$ cat src/rtl/booth_mul_pkg.sv
// -----------------------------------------------------------------------------
// booth_mul_pkg
// Shared definitions for the sequential radix-2 Booth multiplier:
//   WIDTH_DEF  : default operand width
//   state_e    : controller states (IDLE, RUN)
//   OP_ADD/SUB : Booth recoding of {Q[0], q_m1}
//   cnt_width  : width of the step counter for a given operand width
// -----------------------------------------------------------------------------
package booth_mul_pkg;

  localparam int unsigned WIDTH_DEF = 32;

  typedef enum logic {
    IDLE = 1'b0,
    RUN  = 1'b1
  } state_e;

  localparam logic [1:0] OP_ADD = 2'b01;
  localparam logic [1:0] OP_SUB = 2'b10;

  // Counter must be able to hold 0..WIDTH.
  function automatic int unsigned cnt_width(input int unsigned w);
    return $clog2(w + 1);
  endfunction

  localparam int unsigned CNT_W_DEF = $clog2(WIDTH_DEF + 1);

endpackage

$ cat src/rtl/booth_mul_seq_if.sv
// -----------------------------------------------------------------------------
// booth_mul_seq_if
// Start/busy/done handshake and operand/result bus of the Booth multiplier.
//   start        : request from the control unit
//   multiplicand : signed operand M
//   multiplier   : signed operand Q
//   busy         : operation in progress
//   done         : one-cycle completion pulse
//   hi / lo      : upper / lower half of the 2*WIDTH-bit product
// Modports: master (control unit side), slave (multiplier side).
// -----------------------------------------------------------------------------
interface booth_mul_seq_if
  import booth_mul_pkg::*;
#(
  parameter int WIDTH = WIDTH_DEF
);

  logic                    start;
  logic signed [WIDTH-1:0] multiplicand;
  logic signed [WIDTH-1:0] multiplier;
  logic                    busy;
  logic                    done;
  logic        [WIDTH-1:0] hi;
  logic        [WIDTH-1:0] lo;

  modport master (
    output start, multiplicand, multiplier,
    input  busy, done, hi, lo
  );

  modport slave (
    input  start, multiplicand, multiplier,
    output busy, done, hi, lo
  );

endinterface

$ cat src/rtl/booth_mul_step.sv
// -----------------------------------------------------------------------------
// booth_mul_step
// One combinational radix-2 Booth step: conditional add/subtract of the
// sign-extended multiplicand into A, then arithmetic right shift of
// {A, Q, q_m1} by one bit.
//   a_i / a_o     : partial-product accumulator (WIDTH+1 bits, signed)
//   q_i / q_o     : multiplier register (shifts in low product bits)
//   qm1_i / qm1_o : Booth history bit
//   m_i           : multiplicand
// -----------------------------------------------------------------------------
module booth_mul_step
  import booth_mul_pkg::*;
#(
  parameter int WIDTH = WIDTH_DEF
) (
  input  logic signed [WIDTH:0]   a_i,
  input  logic        [WIDTH-1:0] q_i,
  input  logic                    qm1_i,
  input  logic signed [WIDTH-1:0] m_i,
  output logic signed [WIDTH:0]   a_o,
  output logic        [WIDTH-1:0] q_o,
  output logic                    qm1_o
);

  logic signed [WIDTH:0] m_ext;
  logic signed [WIDTH:0] sum;

  // The extra accumulator bit keeps -(-2^(WIDTH-1)) representable.
  assign m_ext = {m_i[WIDTH-1], m_i};

  always_comb begin
    sum = a_i;
    case ({q_i[0], qm1_i})
      OP_ADD:  sum = a_i + m_ext;
      OP_SUB:  sum = a_i - m_ext;
      default: sum = a_i;
    endcase
  end

  assign a_o   = {sum[WIDTH], sum[WIDTH:1]};
  assign q_o   = {sum[0], q_i[WIDTH-1:1]};
  assign qm1_o = q_i[0];

endmodule

$ cat src/rtl/booth_mul_seq.sv
// -----------------------------------------------------------------------------
// booth_mul_seq
// Sequential signed radix-2 Booth multiplier, one Booth step per clock.
// Full 2*WIDTH-bit product is written to the hi/lo pair on completion.
//   clk : system clock, rising edge
//   clr : synchronous active-high reset, priority over everything
//   bus : booth_mul_seq_if.slave (start, multiplicand, multiplier,
//         busy, done, hi, lo)
// Optional build macro BOOTH_MUL_EARLY_DONE_EN: a zero operand on the accept
// edge completes immediately (hi=lo=0, done next cycle, busy never set).
// -----------------------------------------------------------------------------
module booth_mul_seq
  import booth_mul_pkg::*;
#(
  parameter int WIDTH = WIDTH_DEF
) (
  input  logic             clk,
  input  logic             clr,
  booth_mul_seq_if.slave   bus
);

  localparam int unsigned    CNT_W = cnt_width(WIDTH);
  localparam logic [CNT_W-1:0] LAST = CNT_W'(WIDTH - 1);

  state_e                  state_q, state_d;
  logic signed [WIDTH:0]   a_q, a_d;
  logic        [WIDTH-1:0] q_q, q_d;
  logic                    qm1_q, qm1_d;
  logic signed [WIDTH-1:0] m_q, m_d;
  logic        [CNT_W-1:0] cnt_q, cnt_d;
  logic        [WIDTH-1:0] hi_q, hi_d;
  logic        [WIDTH-1:0] lo_q, lo_d;
  logic                    done_q, done_d;

  logic signed [WIDTH:0]   a_nx;
  logic        [WIDTH-1:0] q_nx;
  logic                    qm1_nx;
  logic                    zero_skip;

  booth_mul_step #(.WIDTH(WIDTH)) u_step (
    .a_i   (a_q),
    .q_i   (q_q),
    .qm1_i (qm1_q),
    .m_i   (m_q),
    .a_o   (a_nx),
    .q_o   (q_nx),
    .qm1_o (qm1_nx)
  );

`ifdef BOOTH_MUL_EARLY_DONE_EN
  assign zero_skip = (bus.multiplicand == '0) || (bus.multiplier == '0);
`else
  assign zero_skip = 1'b0;
`endif

  always_comb begin
    state_d = state_q;
    a_d     = a_q;
    q_d     = q_q;
    qm1_d   = qm1_q;
    m_d     = m_q;
    cnt_d   = cnt_q;
    hi_d    = hi_q;
    lo_d    = lo_q;
    done_d  = 1'b0;

    case (state_q)
      IDLE: begin
        if (bus.start) begin
          if (zero_skip) begin
            hi_d   = '0;
            lo_d   = '0;
            done_d = 1'b1;
          end else begin
            state_d = RUN;
            m_d     = bus.multiplicand;
            q_d     = bus.multiplier;
            a_d     = '0;
            qm1_d   = 1'b0;
            cnt_d   = '0;
          end
        end
      end
      RUN: begin
        a_d   = a_nx;
        q_d   = q_nx;
        qm1_d = qm1_nx;
        cnt_d = cnt_q + 1'b1;
        // Final step: publish the post-shift product in the same edge.
        if (cnt_q == LAST) begin
          state_d = IDLE;
          hi_d    = a_nx[WIDTH-1:0];
          lo_d    = q_nx;
          done_d  = 1'b1;
        end
      end
      default: state_d = IDLE;
    endcase
  end

  always_ff @(posedge clk) begin
    if (clr) begin
      state_q <= IDLE;
      a_q     <= '0;
      q_q     <= '0;
      qm1_q   <= 1'b0;
      m_q     <= '0;
      cnt_q   <= '0;
      hi_q    <= '0;
      lo_q    <= '0;
      done_q  <= 1'b0;
    end else begin
      state_q <= state_d;
      a_q     <= a_d;
      q_q     <= q_d;
      qm1_q   <= qm1_d;
      m_q     <= m_d;
      cnt_q   <= cnt_d;
      hi_q    <= hi_d;
      lo_q    <= lo_d;
      done_q  <= done_d;
    end
  end

  assign bus.busy = (state_q == RUN);
  assign bus.done = done_q;
  assign bus.hi   = hi_q;
  assign bus.lo   = lo_q;

endmodule
$ cat src/flat_wrapper.sv
// flat-port wrapper written by rule: the top's interface ports become plain ports
module booth_mul_seq_flat import booth_mul_pkg::*;
#(
  parameter int WIDTH = WIDTH_DEF
)
  (clk, clr, bus_start, bus_multiplicand, bus_multiplier, bus_busy, bus_done, bus_hi, bus_lo);
  booth_mul_seq_if #(.WIDTH(WIDTH)) bus_i ();
  input  logic clk;
  input  logic clr;
  input wire logic [$bits(bus_i.start)-1:0] bus_start;
  input wire logic [$bits(bus_i.multiplicand)-1:0] bus_multiplicand;
  input wire logic [$bits(bus_i.multiplier)-1:0] bus_multiplier;
  output wire logic [$bits(bus_i.busy)-1:0] bus_busy;
  output wire logic [$bits(bus_i.done)-1:0] bus_done;
  output wire logic [$bits(bus_i.hi)-1:0] bus_hi;
  output wire logic [$bits(bus_i.lo)-1:0] bus_lo;
  assign bus_i.start = bus_start;
  assign bus_i.multiplicand = bus_multiplicand;
  assign bus_i.multiplier = bus_multiplier;
  assign bus_busy = bus_i.busy;
  assign bus_done = bus_i.done;
  assign bus_hi = bus_i.hi;
  assign bus_lo = bus_i.lo;
  booth_mul_seq #(.WIDTH(WIDTH)) u_core (.clk(clk), .clr(clr), .bus(bus_i));
endmodule
$ cat config.mk
export PLATFORM = asap7
export DESIGN_NAME = booth_mul_seq_flat
export DESIGN_NICKNAME = d
export VERILOG_FILES = /design/src/rtl/booth_mul_pkg.sv /design/src/rtl/booth_mul_seq_if.sv /design/src/rtl/booth_mul_step.sv /design/src/rtl/booth_mul_seq.sv /design/src/flat_wrapper.sv
export SDC_FILE = /design/constraint.sdc
export NUM_CORES = 1
export LEC_CHECK = 0
export ABC_AREA = 1
export ABC_CLOCK_PERIOD_IN_PS = 480
export BUFFER_PORTS_ARGS = -buffer_cell BUFx4_ASAP7_75t_R
export CAP_MARGIN = 15
export CORE_ASPECT_RATIO = 0.7
export CORE_MARGIN = 2.5
export CORE_UTILIZATION = 55
export CORNER = TC
export CTS_BUF_LIST = BUFx16f_ASAP7_75t_R
export CTS_CLUSTER_SIZE = 12
export DETAILED_ROUTE_END_ITERATION = 10
export GPL_TIMING_DRIVEN = 0
export PLACE_DENSITY_LB_ADDON = 0.1
export SYNTH_ARGS = -nofsm -noshare
export SYNTH_HDL_FRONTEND = slang
export SYNTH_SLANG_ARGS = --single-unit
$ cat constraint.sdc
# times in ps, capacitances in fF
create_clock -name clk -period 480 [get_ports clk]
set_input_delay 96 -clock clk [delete_from_list [all_inputs] [get_ports clk]]
set_output_delay 96 -clock clk [all_outputs]
set_load 0.5 [all_outputs]
# Yosys cells after proc, flatten, opt, wreduce, memory -nomap -nowiden
# Cells that the tools add are included.
# W data, S select, Z words.
dict set report word_totals {
  reg_bits 170
  input_bits 67
  output_inout_bits 66
  wordCells 38
}
dict set report classes {
  n_addsub 3
  eq_ne 5
  mux 18
  n_bitwise 1
  n_reduce_logical 2
}
# op n
set ops {}
lappend ops {{$mux W32} 5}
lappend ops {{$pmux W33 S2} 2}
lappend ops {{$pmux W32 S2} 1}
lappend ops {{$add A33 B32 Y33} 1}
lappend ops {{$mux W33} 1}
lappend ops {{$sub A33 B32 Y33} 1}
lappend ops {{$pmux W6 S2} 1}
lappend ops {{$add A6 B1 Y6 const B} 1}
lappend ops {{$eq A6 B5 Y1 const B} 1}
lappend ops {{$mux W6} 1}
lappend ops {{$pmux W1 S2} 3}
lappend ops {{$mux W1} 4}
lappend ops {{$ne A2 B2 Y1 const B} 2}
lappend ops {{$reduce_and A2 Y1} 2}
lappend ops {{$eq A2 B1 Y1 const B} 1}
lappend ops {{$eq A2 B2 Y1 const B} 1}
lappend ops {{$not A1 Y1} 1}

# Depth between registers and ports, before layout
# Gate-level depths: netlist of run 1.
dict set report logic_depth {
  word_depth 4
  depth_mapped 21
  depth_no_buf 20
}

# By module
# A second synthesis of run 1 with hierarchy kept.
dict set report unflattened {
  cells_unflattened 1740
  hier_area_um2 198.959
}
# module n_inst cells_per_inst area_each_um2 seq_area_each_um2
set by_module_without_submodules {}
lappend by_module_without_submodules {booth_mul_seq 1 863 113.884 49.572}
lappend by_module_without_submodules {booth_mul_step 1 877 85.074 0.000}

# Least setup slack after synthesis of run 1
# No wires, ideal clock.
dict set report synth_timing {
  path_kind {reg-to-reg}
  start {register u_core.m_q[1]}
  end {register u_core.a_q[18]}
  setup_ps 21.5
  t_arrival_ps 463.3
  slack_ps -4.8
  stages_incl_launch_ff 18
  path_cell_list {DFFHQNx1 NAND2x2 NOR2x2 NAND2x2 NAND2x1 NOR2x1 OAI21x1 NAND2x1 NOR2x1 NAND2x1 INVx1 NAND3x1 NAND2x1 AO21x1 XOR2x2 AOI21x1 OR2x2 AOI21x1}
}
dict set report synth_between {
  elab_chain_cells 3
  elab_cells_between_ends 4
  cone_classes {add/sub (2); mux (2)}
}
# item line_no
set synth_rtl {}
lappend synth_rtl {{start: declaration} booth_mul_seq.sv:29} ;# logic signed [WIDTH-1:0] m_q, m_d;
lappend synth_rtl {{start signal: assignment} booth_mul_seq.sv:117} ;# m_q <= m_d;
lappend synth_rtl {{$sub A33 B32 Y33 / $add A33 B32 Y33 (equally long branches)} {booth_mul_step.sv:35, booth_mul_step.sv:34}}
lappend synth_rtl {{$pmux W33 S2 (*)} booth_mul_step.sv:33} ;# case ({q_i[0], qm1_i})
lappend synth_rtl {{$pmux W33 S2 (*)} booth_mul_seq.sv:67} ;# case (state_q)
lappend synth_rtl {{end signal: assignment} booth_mul_seq.sv:104} ;# a_q <= '0;
lappend synth_rtl {{end signal: assignment} booth_mul_seq.sv:114} ;# a_q <= a_d;
lappend synth_rtl {{end: declaration} booth_mul_seq.sv:26} ;# logic signed [WIDTH:0] a_q, a_d;
# Every way passes the cells marked *; elsewhere a longest branch is shown, timed or not.
# A chain may end at the register's enable or synchronous reset.

# Worst setup path in the final report of run 1
dict set report layout_timing {
  start {register u_core.m_q[1]}
  end {register u_core.a_q[27]}
}
# Same word-level chain as after synthesis.

==> metrics.log, run 1 <==
INFO  metric die_width = 26.9 um
INFO  metric worstSetupEndpointType = flip-flop
INFO  metric critPathLaunchType = flip-flop
INFO  metric hold_depth = 1
INFO  metric gr-total-overflow = 0
INFO  metric cts_inserted_buffers = 17
INFO  metric cp_slowest_cell = DFFHQNx2_ASAP7_75t_R
INFO  metric synth.distinct_cells = 36
INFO  metric grt_pass1_wl = 6990 um
INFO  metric crit_path_max_incr_delay = 73 ps
INFO  metric diodes = 0
INFO  metric cts-htree-levels = 4
INFO  metric worstPathCellList = BUFx6f > NAND3x2 > NOR2x2 > NAND2x2 > OAI21x1 > NAND2x1 > AOI21x1 > NOR2x2 > NAND2x2 > NOR2x2 > AND2x4 > AND2x4 > OAI21x1 > AO21x1 > AOI21x1 > OAI21x1 > AOI21x1
INFO  metric synthesis.area = 185 um2
INFO  metric synthesis.instances = 1,585
INFO  metric outcome = finished, violations left
INFO  metric dr_wl_m3 = 1930 um
INFO  metric drc = 0
INFO  metric filler_cell_count = 1,768
INFO  metric final.period_utilization = 101%
INFO  metric tritoncts = built
INFO  metric place_area = 201 um2
INFO  metric rsz_0062_raised_after_global_routing = true
INFO  metric first_global_vias = 12.4k
INFO  metric place.gp.congestion = 0.585
INFO  metric synth.top_cells.by_area = DFFHQNx1_ASAP7_75t_R 27%, OAI21x1_ASAP7_75t_R 8.5%, AOI21x1_ASAP7_75t_R 8.5%
INFO  metric whs_endpoint = u_core.bus.hi[21]
INFO  metric final-setup-viol-count = 2
INFO  metric ctsRootBufferMaster = BUFx16f_ASAP7_75t_R
INFO  metric pin_count = 133
INFO  metric cts.clk_slew.worst_paths = 15 ps
INFO  metric fin_nets = 1,902
INFO  metric grt_max_degree = 18
INFO  metric timing.rr.start = u_core.m_q[1]
INFO  metric drt_pre_antenna_iters = 4
INFO  metric via_count = 14.4k
INFO  metric synthDominantCellAreaShare = 26.7%
INFO  metric number_of_max_slew_violations_in_the_final_report = 0
INFO  metric ys_warn_count = 1
INFO  metric m4_length = 608 um
INFO  metric clockBufferDepth = 2
INFO  metric reg2reg_depth = 17
INFO  metric postRouteAntennaNets = 0
INFO  metric path_buf_inv = 1
INFO  metric wl_per_cell = 2.40 um
INFO  metric instances_no_fill = 1,959
INFO  metric failed_checks = negative setup slack
INFO  metric chipHeight = 20.3 um
INFO  metric power.total = 1.34 mW
INFO  metric maximum_ir_drop_on_the_vdd_rail = 5.51 mV
INFO  metric wirelength = 4690 um
INFO  metric synth.yosys.seq_area_share = 26.7%
INFO  metric rows = 56
INFO  metric p_leak = 216 nW
INFO  metric timing.final.hold_violations = 0
INFO  metric synth_fp_nets = 1,653
INFO  metric placed_cells = 1,829
INFO  metric wl_m2 = 2020 um
INFO  metric fmax = 2.06 GHz
INFO  metric cp_data_arrival_time = 529 ps
INFO  metric worst_hold_startpoint = u_core.bus.hi[21]
INFO  metric ratio_of_total_power_to_cell_area = 6040 nW/um2
INFO  metric crit_family = simple AND/OR/NAND/NOR gates
INFO  metric clk-insertion-delay-late = 68 ps
INFO  metric reg2reg_to = u_core.a_q[27]
INFO  metric vias_per_cell = 7.34
INFO  metric syn_area_per_cell = 0.117 um2
INFO  metric io_buffers = 132
INFO  metric max_slew.worst_pin.slew = 101 ps
INFO  metric layout-drive-gt1-share = 36.4%
INFO  metric cap_viol_max_count = 0
INFO  metric hold_path.class = reg2reg
INFO  metric worstPathRequired = 525 ps
INFO  metric setup_ws = -4.92 ps
INFO  metric initial_core_util = 56.0%
INFO  metric postLayoutCoreUtil = 67.2%
INFO  metric clock_sinks = 169
INFO  metric cts.hold.buffers_added = 0
INFO  metric timing_worst_setup_path_type = reg2reg
INFO  metric finalInstanceArea = 222 um2
INFO  metric layout_min_cycle_time = 485 ps
INFO  metric timing.reg2reg.setup_slack = -5 ps
INFO  metric coreArea = 330 um2
INFO  metric skew = 11.9 ps
INFO  metric floorplan.die_area = 547 um2
INFO  metric drt_first_iter_violations = 180
INFO  metric post-synth-top-area-cell = DFFHQNx1_ASAP7_75t_R
INFO  metric area_growth = 20.1%
INFO  metric ys_ff_latch = 169
INFO  metric dpl_worst_slack = -46.4 ps
INFO  metric detailedPlacementHpwl = 3810 um
INFO  metric maxSlewHeadroom = 68.6%
INFO  metric cp_max_fo = 4
INFO  metric grt.total_usage = 10.1%
[layer usage]
metal | vias to the layer above | part of all wire (%) | GRT usage, %
M7 | - | 0 | 0
M6 | 2 | 0.064 | 0
M5 | 4 | 2.7 | 2.04
M4 | 103 | 13 | 3.85
M3 | 873 | 41 | 16.9
M2 | 7740 | 43 | 26.7
M1 | 5648 | - | -
[through the flow]
step | setup TNS, ps | hold slack, ps
detailed placement | -1160 | 53.1
global route | -274 | 54.6
floorplan | 0 | 51.5
global placement | -1072 | 53.1
finish | -7.05 | 53.4
CTS | -0.455 | 53.5
[cell families after synthesis]
kind of cell,Yosys count,synth area share [%]
AO/OA/AOI/OAI,497,30.8
XOR/XNOR,44,3.85
adder cells (fa/ha/maj),7,0.537
buffers and inverters,322,9.01
flip-flops,169,26.7
AND/OR/NAND/NOR,546,29.1
[worst max-delay path by stage]
stage,start,endpoint,slack [ps],cells after the start
finish,u_core.m_q[1],u_core.a_q[27],-5,17
global route,u_core.m_q[1],u_core.a_q[22],-18,17
CTS,u_core.m_q[5],u_core.a_q[17],-0.5,17
detailed placement,u_core.qm1_q,u_core.bus.hi[28],-46,17
global placement,u_core.qm1_q,u_core.bus.hi[28],-49,17
floorplan,u_core.m_q[1],u_core.a_q[18],1,17
[final cells by class]
cell class	instances	area [um2]	share of cell area, %
Buffer	69	5.63	2.54
Clock buffer	19	6.09	2.75
Clock inverter	13	2.32	1.05
Inverter	253	11.3	5.09
Multi-Input combinational cell	1094	121	54.6
Sequential cell	169	49.4	22.3
Tap cell	112	3.27	1.47
Timing Repair Buffer	230	22.6	10.2
[placed cells by master (no fill, tap or decap), types with 11 or more instances in the layout]
master	count
OAI21x1_ASAP7_75t_R	135
NAND2x1_ASAP7_75t_R	122
NAND2x2_ASAP7_75t_R	44
BUFx16f_ASAP7_75t_R	19
BUFx4_ASAP7_75t_R	132
INVx1_ASAP7_75t_R	239
BUFx6f_ASAP7_75t_R	13
AND2x2_ASAP7_75t_R	91
XOR2x2_ASAP7_75t_R	32
AO22x1_ASAP7_75t_R	66
NOR2x2_ASAP7_75t_R	34
BUFx3_ASAP7_75t_R	95
AO21x1_ASAP7_75t_R	50
AND3x1_ASAP7_75t_R	42
DFFHQNx1_ASAP7_75t_R	158
NOR2x1_ASAP7_75t_R	151
INVx2_ASAP7_75t_R	16
AOI21x1_ASAP7_75t_R	134
DFFHQNx2_ASAP7_75t_R	11
BUFx2_ASAP7_75t_R	54
AO221x1_ASAP7_75t_R	16
NAND3x1_ASAP7_75t_R	28
OA21x2_ASAP7_75t_R	84
[what timing repair did]
| action | CTS | global route |
|---|---|---|
| setup endpoints to repair | 39 | 30 |
| pin swaps | 32 | 94 |
| gates resized for setup | 40 | 26 |
| setup buffers | 48 | 50 |
[power by group]
group | internal (mW) | total [mW] | switching [mW]
clock | 0.289 | 0.499 | 0.210
sequential | 0.436 | 0.449 | 0.0131
combinational | 0.160 | 0.391 | 0.230
[flip-flops by register name, indices dropped and copies added (netlist names)]
register and flops:
u_core.q_q 32, u_core.a_q 32, u_core.bus.lo 32, u_core.m_q 32, u_core.bus.hi 32, u_core.bus.busy 1, u_core.bus.done 1, u_core.qm1_q 1
u_core.cnt_q 6
[cells in the mapped netlist, drive strengths merged]
cell type,count
OAI22,7
AO221,16
INV,253
OAI21,135
FA,1
AO21,50
AND4,4
OA21,84
OR4,3
OR3,6
DFFHQN,169
NOR2,185
NAND2,166
AND3,44
NOR3,11
AOI21,134
AND2,94
OR2,3
AO22,67
XOR2,36
BUF,69
XNOR2,8
MAJ,6
NAND3,30
OA211,4
(Power assumes the default switching activity.)
==> run 2, diff against run 1 <==
- CTS_BUF_LIST: BUFx16f_ASAP7_75t_R -> not set
==> run 2 against run 1 <==
The run still ends with negative setup slack unresolved. Design area fell by 0.26%. Cell count fell by 0.56%. Wire length fell by 0.66%. Hold slack got worse by 13 ps. Global-route usage barely moved. Combinational power barely moved. First-iteration DRC count rose by 11%. Sequential cell count did not move. Maximum frequency barely moved. Clock skew rose by 0.85 ps. Total power rose by 1.3%. Critical path type unchanged.
==> metrics.log, run 2 (synthesized netlist as in run 1, its figures left out) <==
INFO  metric layout_min_cycle_time = 485 ps (+0.0699 ps)
INFO  metric drt_pre_antenna_iters = 4 (unchanged)
INFO  metric fmax = 2.06 GHz (about the same)
INFO  metric crit_path_max_incr_delay = 73 ps (about the same)
INFO  metric placed_cells = 1,829 (unchanged)
INFO  metric worstPathCellList = BUFx6f > NAND3x2 > NOR2x2 > NAND2x2 > BUFx3 > NOR2x1 > NAND3x1 > AOI21x1 > OAI21x1 > NAND2x1 > NOR2x1 > NAND2x1 > NOR2x1 > OAI21x1 > AO21x1 > AOI21x1 > OAI21x1 > AOI21x1
INFO  metric clock_sinks = 169 (unchanged)
INFO  metric detailedPlacementHpwl = 3810 um (unchanged)
INFO  metric intPower = 0.902 mW (+1.8%)
INFO  metric wirelength = 4660 um (-0.66%)
INFO  metric path_buf_inv = 2 (+1)
INFO  metric initial_core_util = 56.0% (unchanged)
INFO  metric grt_pass1_wl = 6990 um (about the same)
INFO  metric seq_power_share = 33.1% (-0.5 points)
INFO  metric rows = 56 (unchanged)
INFO  metric chipHeight = 20.3 um (unchanged)
INFO  metric cts_inserted_buffers = 17 (unchanged)
INFO  metric clock_power_share = 38.1% (+0.8 points)
INFO  metric power.total = 1.36 mW (+1.3%)
INFO  metric cp_data_arrival_time = 546 ps (+16 ps)
INFO  metric place_area = 201 um2 (unchanged)
INFO  metric maxSlewHeadroom = 68.4% (-0.17 points)
INFO  metric ctsRootBufferMaster = BUFx8_ASAP7_75t_R
INFO  metric setup_ws = -4.99 ps (-0.0699 ps)
INFO  metric skew = 12.8 ps (+0.850 ps)
INFO  metric outcome = finished, violations left
INFO  metric die_width = 26.9 um (unchanged)
INFO  metric drt_first_iter_violations = 200 (+11%)
INFO  metric final.period_utilization = 101% (about the same)
INFO  metric finalInstanceArea = 221 um2 (-0.26%)
INFO  metric floorplan.die_area = 547 um2 (unchanged)
INFO  metric mostFrequentLayoutCell = INVx1_ASAP7_75t_R
INFO  metric timing.final.hold_violations = 0 (unchanged)
INFO  metric diodes = 0 (unchanged)
INFO  metric cts.clk_slew.worst_paths = 15 ps (about the same)
INFO  metric grt.total_usage = 10.1% (about the same)
INFO  metric worstSetupEndpointType = flip-flop
INFO  metric place.gp.congestion = 0.585 (unchanged)
INFO  metric pin_count = 133 (unchanged)
INFO  metric instances_no_fill = 1,948 (-0.56%)
INFO  metric area_growth = 19.8%
INFO  metric clk-insertion-delay-late = 86 ps (+18 ps)
INFO  metric clockBufferDepth = 2 (unchanged)
INFO  metric critPathLaunchType = flip-flop
INFO  metric grt_max_degree = 18 (unchanged)
INFO  metric p_leak = 214 nW (-1.0%)
INFO  metric tritoncts = built
INFO  metric mostFrequentLayoutCells = 240 x INVx1_ASAP7_75t_R, 157 x DFFHQNx1_ASAP7_75t_R, 149 x NOR2x1_ASAP7_75t_R, 135 x OAI21x1_ASAP7_75t_R, 134 x AOI21x1_ASAP7_75t_R
INFO  metric worstPathRequired = 541 ps (+16 ps)
INFO  metric crit_family = simple AND/OR/NAND/NOR gates
INFO  metric failed_checks = negative setup slack
INFO  metric timing.reg2reg.setup_slack = -5 ps (about the same)
INFO  metric via_count = 14.3k (-0.51%)
INFO  metric first_global_vias = 12.4k (+0.18%)
INFO  metric max_slew.worst_pin.slew = 101 ps (+0.547 ps)
INFO  metric wl_per_cell = 2.39 um (about the same)
INFO  metric coreArea = 330 um2 (unchanged)
INFO  metric combinationalPowerShare = 28.9% (-0.3 points)
INFO  metric maximum_ir_drop_on_the_vdd_rail = 6.69 mV (+22%)
INFO  metric timing_worst_setup_path_type = reg2reg
INFO  metric cap_viol_max_count = 0 (unchanged)
INFO  metric hold_path.class = in2reg
INFO  metric postRouteAntennaNets = 0 (unchanged)
INFO  metric cp_slowest_cell = DFFHQNx2_ASAP7_75t_R
INFO  metric drc = 0 (unchanged)
INFO  metric layout-drive-gt1-share = 36.1% (-0.33 points)
INFO  metric cp_max_fo = 4 (unchanged)
INFO  metric power.switching_fraction = 33.5% (-0.32 points)
INFO  metric rsz_0062_raised_after_global_routing = true
INFO  metric number_of_max_slew_violations_in_the_final_report = 0 (unchanged)
INFO  metric final-setup-viol-count = 5 (+3)
INFO  metric ratio_of_total_power_to_cell_area = 6130 nW/um2 (+1.6%)
INFO  metric cts-htree-levels = 4 (unchanged)
INFO  metric vias_per_cell = 7.34 (about the same)
INFO  metric io_buffers = 132 (unchanged)
INFO  metric gr-total-overflow = 0 (unchanged)
INFO  metric fin_nets = 1,891 (-0.58%)
INFO  metric p_switching = 0.455 mW (+0.34%)
run 2: metrics by stage:
stage / util [%] / setup WS [ps] / setup TNS [ps] / hold WS, ps
after floorplan: - / 1.38 / 0 / 51.5
after global placement: 61.1 / -48.9 / -1072 / 53.1
after detailed placement: 61.1 / -46.4 / -1160 / 53.1
after CTS: 65.6 / 0.0248 / 0 / 41.4
after global routing: 67.1 / -17.0 / -233 / 36.5
final: 67.1 / -4.99 / -16.4 / 40.0
run 2: repair_timing:
item                                    in CTS  in global routing
resized for setup                           42                 25
pin swaps                                   34                 58
setup buffers                               47                 40
hold buffers                                 0                  0
endpoints found under the setup margin      39                 32
run 2: final cells by class:
cell class                      count  area [um2]
Multi-Input combinational cell   1094         121
Fill cell                        1754         109
Sequential cell                   169        49.5
Timing Repair Buffer              219        21.5
Inverter                          253        11.3
Clock buffer                       21        6.46
Buffer                             69        5.66
Tap cell                          112        3.27
Clock inverter                     11        2.22
run 2: path summary, 6_finish.rpt:
kind / startpoint / endpoint / cells after the start
worst min-delay path: bus_multiplicand[14] / u_core.m_q[14] / 2
worst max-delay path: u_core.m_q[1] / u_core.a_q[27] / 18
worst min register to register: u_core.bus.hi[18] / u_core.bus.hi[18] / 1
worst max register to register: u_core.m_q[1] / u_core.a_q[27] / 18
run 2: per-layer routing:
| layer | vias to the layer above | wire (um) | GRT usage, % |
|---|---|---|---|
| M1 | 5628 | - | - |
| M2 | 7700 | 2030 | 26.7 |
| M3 | 860 | 1920 | 16.9 |
| M4 | 106 | 591 | 3.83 |
| M5 | 2 | 125 | 2.00 |
| M6 | 0 | 3 | 0 |
| M7 | - | 0 | 0 |
run 2: power by group through the flow:
stage          registers (mW)  logic [mW]  clock network (mW)
4_1_cts                 0.449       0.367               0.519
5_1_grt                 0.449       0.408               0.531
2_1_floorplan           0.460       0.290                   0
6_report                0.449       0.392               0.516
3_5_place_dp            0.462       0.339                   0
3_3_place_gp            0.462       0.337                   0
run 2: worst reg2reg max path, stage by stage (launching register included):
cell	delay, ps
DFFHQNx2_ASAP7_75t_R	73
BUFx6f_ASAP7_75t_R	29
NAND3x2_ASAP7_75t_R	21
NOR2x2_ASAP7_75t_R	24
NAND2x2_ASAP7_75t_R	24
BUFx3_ASAP7_75t_R	21
NOR2x1_ASAP7_75t_R	13
NAND3x1_ASAP7_75t_R	17
AOI21x1_ASAP7_75t_R	13
OAI21x1_ASAP7_75t_R	33
NAND2x1_ASAP7_75t_R	28
NOR2x1_ASAP7_75t_R	26
NAND2x1_ASAP7_75t_R	18
NOR2x1_ASAP7_75t_R	17
OAI21x1_ASAP7_75t_R	18
AO21x1_ASAP7_75t_R	27
AOI21x1_ASAP7_75t_R	20
OAI21x1_ASAP7_75t_R	16
AOI21x1_ASAP7_75t_R	22
==> run 3, diff against run 2 <==
- CORE_UTILIZATION: 55 -> 25
==> run 3 against run 2 <==
Combinational power up 2%. Total power down 0.57%. Hold slack worse by 6.4 ps. Wire length up 25%. Sequential share of layout area down 0.46 points. Via count down 0.38%. The flow still finishes with violations (negative setup slack). Die area up 90%. Design area up 2.0%. Sequential cell count unchanged. Largest power group unchanged. Critical path depth unchanged. Sequential power about the same.
==> metrics.log, run 3 (synthesized netlist as in run 1, its figures left out) <==
INFO  metric reg2reg_depth = 18 (unchanged)
INFO  metric grt.total_usage = 6.66% (-3.4 points)
INFO  metric postRouteAntennaNets = 0 (unchanged)
INFO  metric vias_per_cell = 6.92 (-5.7%)
INFO  metric cp_data_arrival_time = 561 ps (+15 ps)
INFO  metric place.gp.congestion = 0.572 (-2.3%)
INFO  metric final.period_utilization = 104% (+2.7 points)
INFO  metric maximum_ir_drop_on_the_vdd_rail = 2.97 mV (-56%)
INFO  metric io_buffers = 132 (unchanged)
INFO  metric cts.hold.buffers_added = 0 (unchanged)
INFO  metric critPathLaunchType = flip-flop
INFO  metric hold_depth = 2 (unchanged)
INFO  metric cts-htree-levels = 4 (unchanged)
INFO  metric drt_pre_antenna_iters = 4 (unchanged)
INFO  metric layout-drive-gt1-share = 37.1% (+1.1 points)
INFO  metric p_leak = 218 nW (+1.8%)
INFO  metric failed_checks = negative setup slack
INFO  metric timing.rr.start = u_core.m_q[1]
INFO  metric layout_min_cycle_time = 498 ps (+12.9 ps)
INFO  metric clock_sinks = 169 (unchanged)
INFO  metric worst_hold_startpoint = bus_multiplicand[13]
INFO  metric gr-total-overflow = 0 (unchanged)
INFO  metric outcome = finished, violations left
INFO  metric first_global_vias = 12.5k (+0.42%)
INFO  metric instances_no_fill = 2,059 (+5.7%)
INFO  metric fmax = 2.01 GHz (-2.6%)
INFO  metric cts_inserted_buffers = 17 (unchanged)
INFO  metric cts.clk_slew.worst_paths = 15 ps (about the same)
INFO  metric cp_max_fo = 7 (+3)
INFO  metric ctsRootBufferMaster = BUFx8_ASAP7_75t_R
INFO  metric cp-startpoint = u_core.m_q[1]
INFO  metric setup_ws = -17.9 ps (-12.9 ps)
INFO  metric diodes = 0 (unchanged)
INFO  metric timing.final.hold_violations = 0 (unchanged)
INFO  metric die_width = 37.5 um (+39%)
INFO  metric grt_max_degree = 17 (-1)
INFO  metric rows = 83 (+48%)
INFO  metric chipHeight = 27.7 um (+36%)
INFO  metric rsz_0062_raised_after_global_routing = true
INFO  metric coreArea = 726 um2 (+120%)
INFO  metric mostFrequentLayoutCells = 236 x INVx1_ASAP7_75t_R, 160 x DFFHQNx1_ASAP7_75t_R, 148 x NOR2x1_ASAP7_75t_R, 135 x OAI21x1_ASAP7_75t_R, 134 x AOI21x1_ASAP7_75t_R
INFO  metric tritoncts = built
INFO  metric maxSlewHeadroom = 61.1% (-7.3 points)
INFO  metric number_of_max_slew_violations_in_the_final_report = 0 (unchanged)
INFO  metric clk-insertion-delay-late = 91 ps (+5 ps)
INFO  metric wl_per_cell = 2.82 um (+18%)
INFO  metric placed_cells = 1,925 (+5.2%)
INFO  metric timing_worst_setup_path_type = reg2reg
INFO  metric filler_cell_count = 3,500 (+100%)
INFO  metric detailedPlacementHpwl = 4860 um (+28%)
INFO  metric max_slew.worst_pin.slew = 124 ps (+23.3 ps)
INFO  metric fin_nets = 1,906 (+0.79%)
INFO  metric hold_path.class = in2reg
INFO  metric via_count = 14.2k (-0.38%)
INFO  metric floorplan.die_area = 1040 um2 (+90%)
INFO  metric drt_first_iter_violations = 174 (-13%)
INFO  metric pin_count = 133 (unchanged)
INFO  metric skew = 16.0 ps (+3.17 ps)
INFO  metric cap_viol_max_count = 0 (unchanged)
INFO  metric wirelength = 5810 um (+25%)
INFO  metric grt_pass1_wl = 8240 um (+18%)
INFO  metric worstPathRequired = 543 ps (+2 ps)
INFO  metric ratio_of_total_power_to_cell_area = 5980 nW/um2 (-2.5%)
INFO  metric area_growth = 22.2%
INFO  metric worstSetupEndpointType = flip-flop
INFO  metric initial_core_util = 25.4% (-31 points)
INFO  metric mostFrequentLayoutCell = INVx1_ASAP7_75t_R
INFO  metric drc = 0 (unchanged)
INFO  metric final.setup.tns = -275 ps (-258 ps)
INFO  metric clockBufferDepth = 2 (unchanged)
INFO  metric final-setup-viol-count = 31 (+26)
-- run 3: changes by cell type in the layout (fill, tap and decap cells not counted), sizes merged --
| cell | before | now |
|---|---|---|
| BUF | 309 | 325 |
| INV | 260 | 259 |
-- run 3: final timing paths --
| kind | endpoint | slack [ps] |
|---|---|---|
| hold reg to reg | u_core.bus.hi[19] | 54 |
| setup / recovery | u_core.bus.hi[31] | -18 |
| hold / removal | u_core.m_q[13] | 34 |
| setup reg to reg | u_core.bus.hi[31] | -18 |
-- run 3: repair_timing --
item / in CTS / in global routing
setup buffers: 76 / 26
gates resized for setup: 58 / 20
setup endpoints to repair: 42 / 39
pin swaps: 94 / 73
-- run 3: stage by stage --
step / power (mW) / worst slack [ps] / instance area, um2 / hold WS [ps] / util, %
2_1_floorplan: 0.750 / 1.38 / 185 / 51.5 / -
3_3_place_gp: 0.812 / -71.7 / 204 / 53.8 / 28.1
3_5_place_dp: 0.813 / -70.7 / 204 / 53.5 / 28.1
4_1_cts: 1.35 / -18.7 / 222 / 31.1 / 30.6
5_1_grt: 1.39 / -33.7 / 226 / 27.5 / 31.1
6_report: 1.35 / -17.9 / 226 / 33.6 / 31.1
-- run 3: report_power, final --
part | total, mW | internal, mW | switching (mW)
clock | 0.502 | 0.289 | 0.213
sequential | 0.450 | 0.436 | 0.0140
combinational | 0.398 | 0.161 | 0.236
-- run 3: critical path, stage by stage, from the launching register on --
cell                  delay [ps]
DFFHQNx2_ASAP7_75t_R          78
NAND2x2_ASAP7_75t_R           30
NOR2x2_ASAP7_75t_R            23
NAND2x2_ASAP7_75t_R           36
NOR2x1_ASAP7_75t_R            20
AOI21x1_ASAP7_75t_R           26
NOR2x1_ASAP7_75t_R            25
BUFx3_ASAP7_75t_R             25
AND3x4_ASAP7_75t_R            24
OAI21x1_ASAP7_75t_R           21
AND2x4_ASAP7_75t_R            25
NOR2x2_ASAP7_75t_R            11
NAND2x2_ASAP7_75t_R           15
NOR2x1_ASAP7_75t_R            13
OAI21x1_ASAP7_75t_R           13
NAND3x1_ASAP7_75t_R           13
AOI21x1_ASAP7_75t_R           24
NOR2x1_ASAP7_75t_R            22
OAI21x1_ASAP7_75t_R           14
-- run 3: area by class of cell --
type                            instances  area, um2  area share (%)
Buffer                                 69       5.57            2.47
Clock buffer                           22       6.21            2.75
Clock inverter                         10       1.98           0.879
Inverter                              253       11.3            5.02
Multi-Input combinational cell       1094        122            54.1
Sequential cell                       169       49.4            21.9
Tap cell                              208       6.07            2.69
Timing Repair Buffer                  234       23.0            10.2
-- run 3: per-layer routing --
layer	global-route usage [%]	vias up	part of all wire [%]	routed length, um
M7	0	-	0	0
M4	2.50	93	7.4	430
M1	-	5656	-	-
M3	10.4	492	38	2230
M6	0	0	0	0
M5	1.49	0	2.5	148
M2	18.4	8001	52	3000
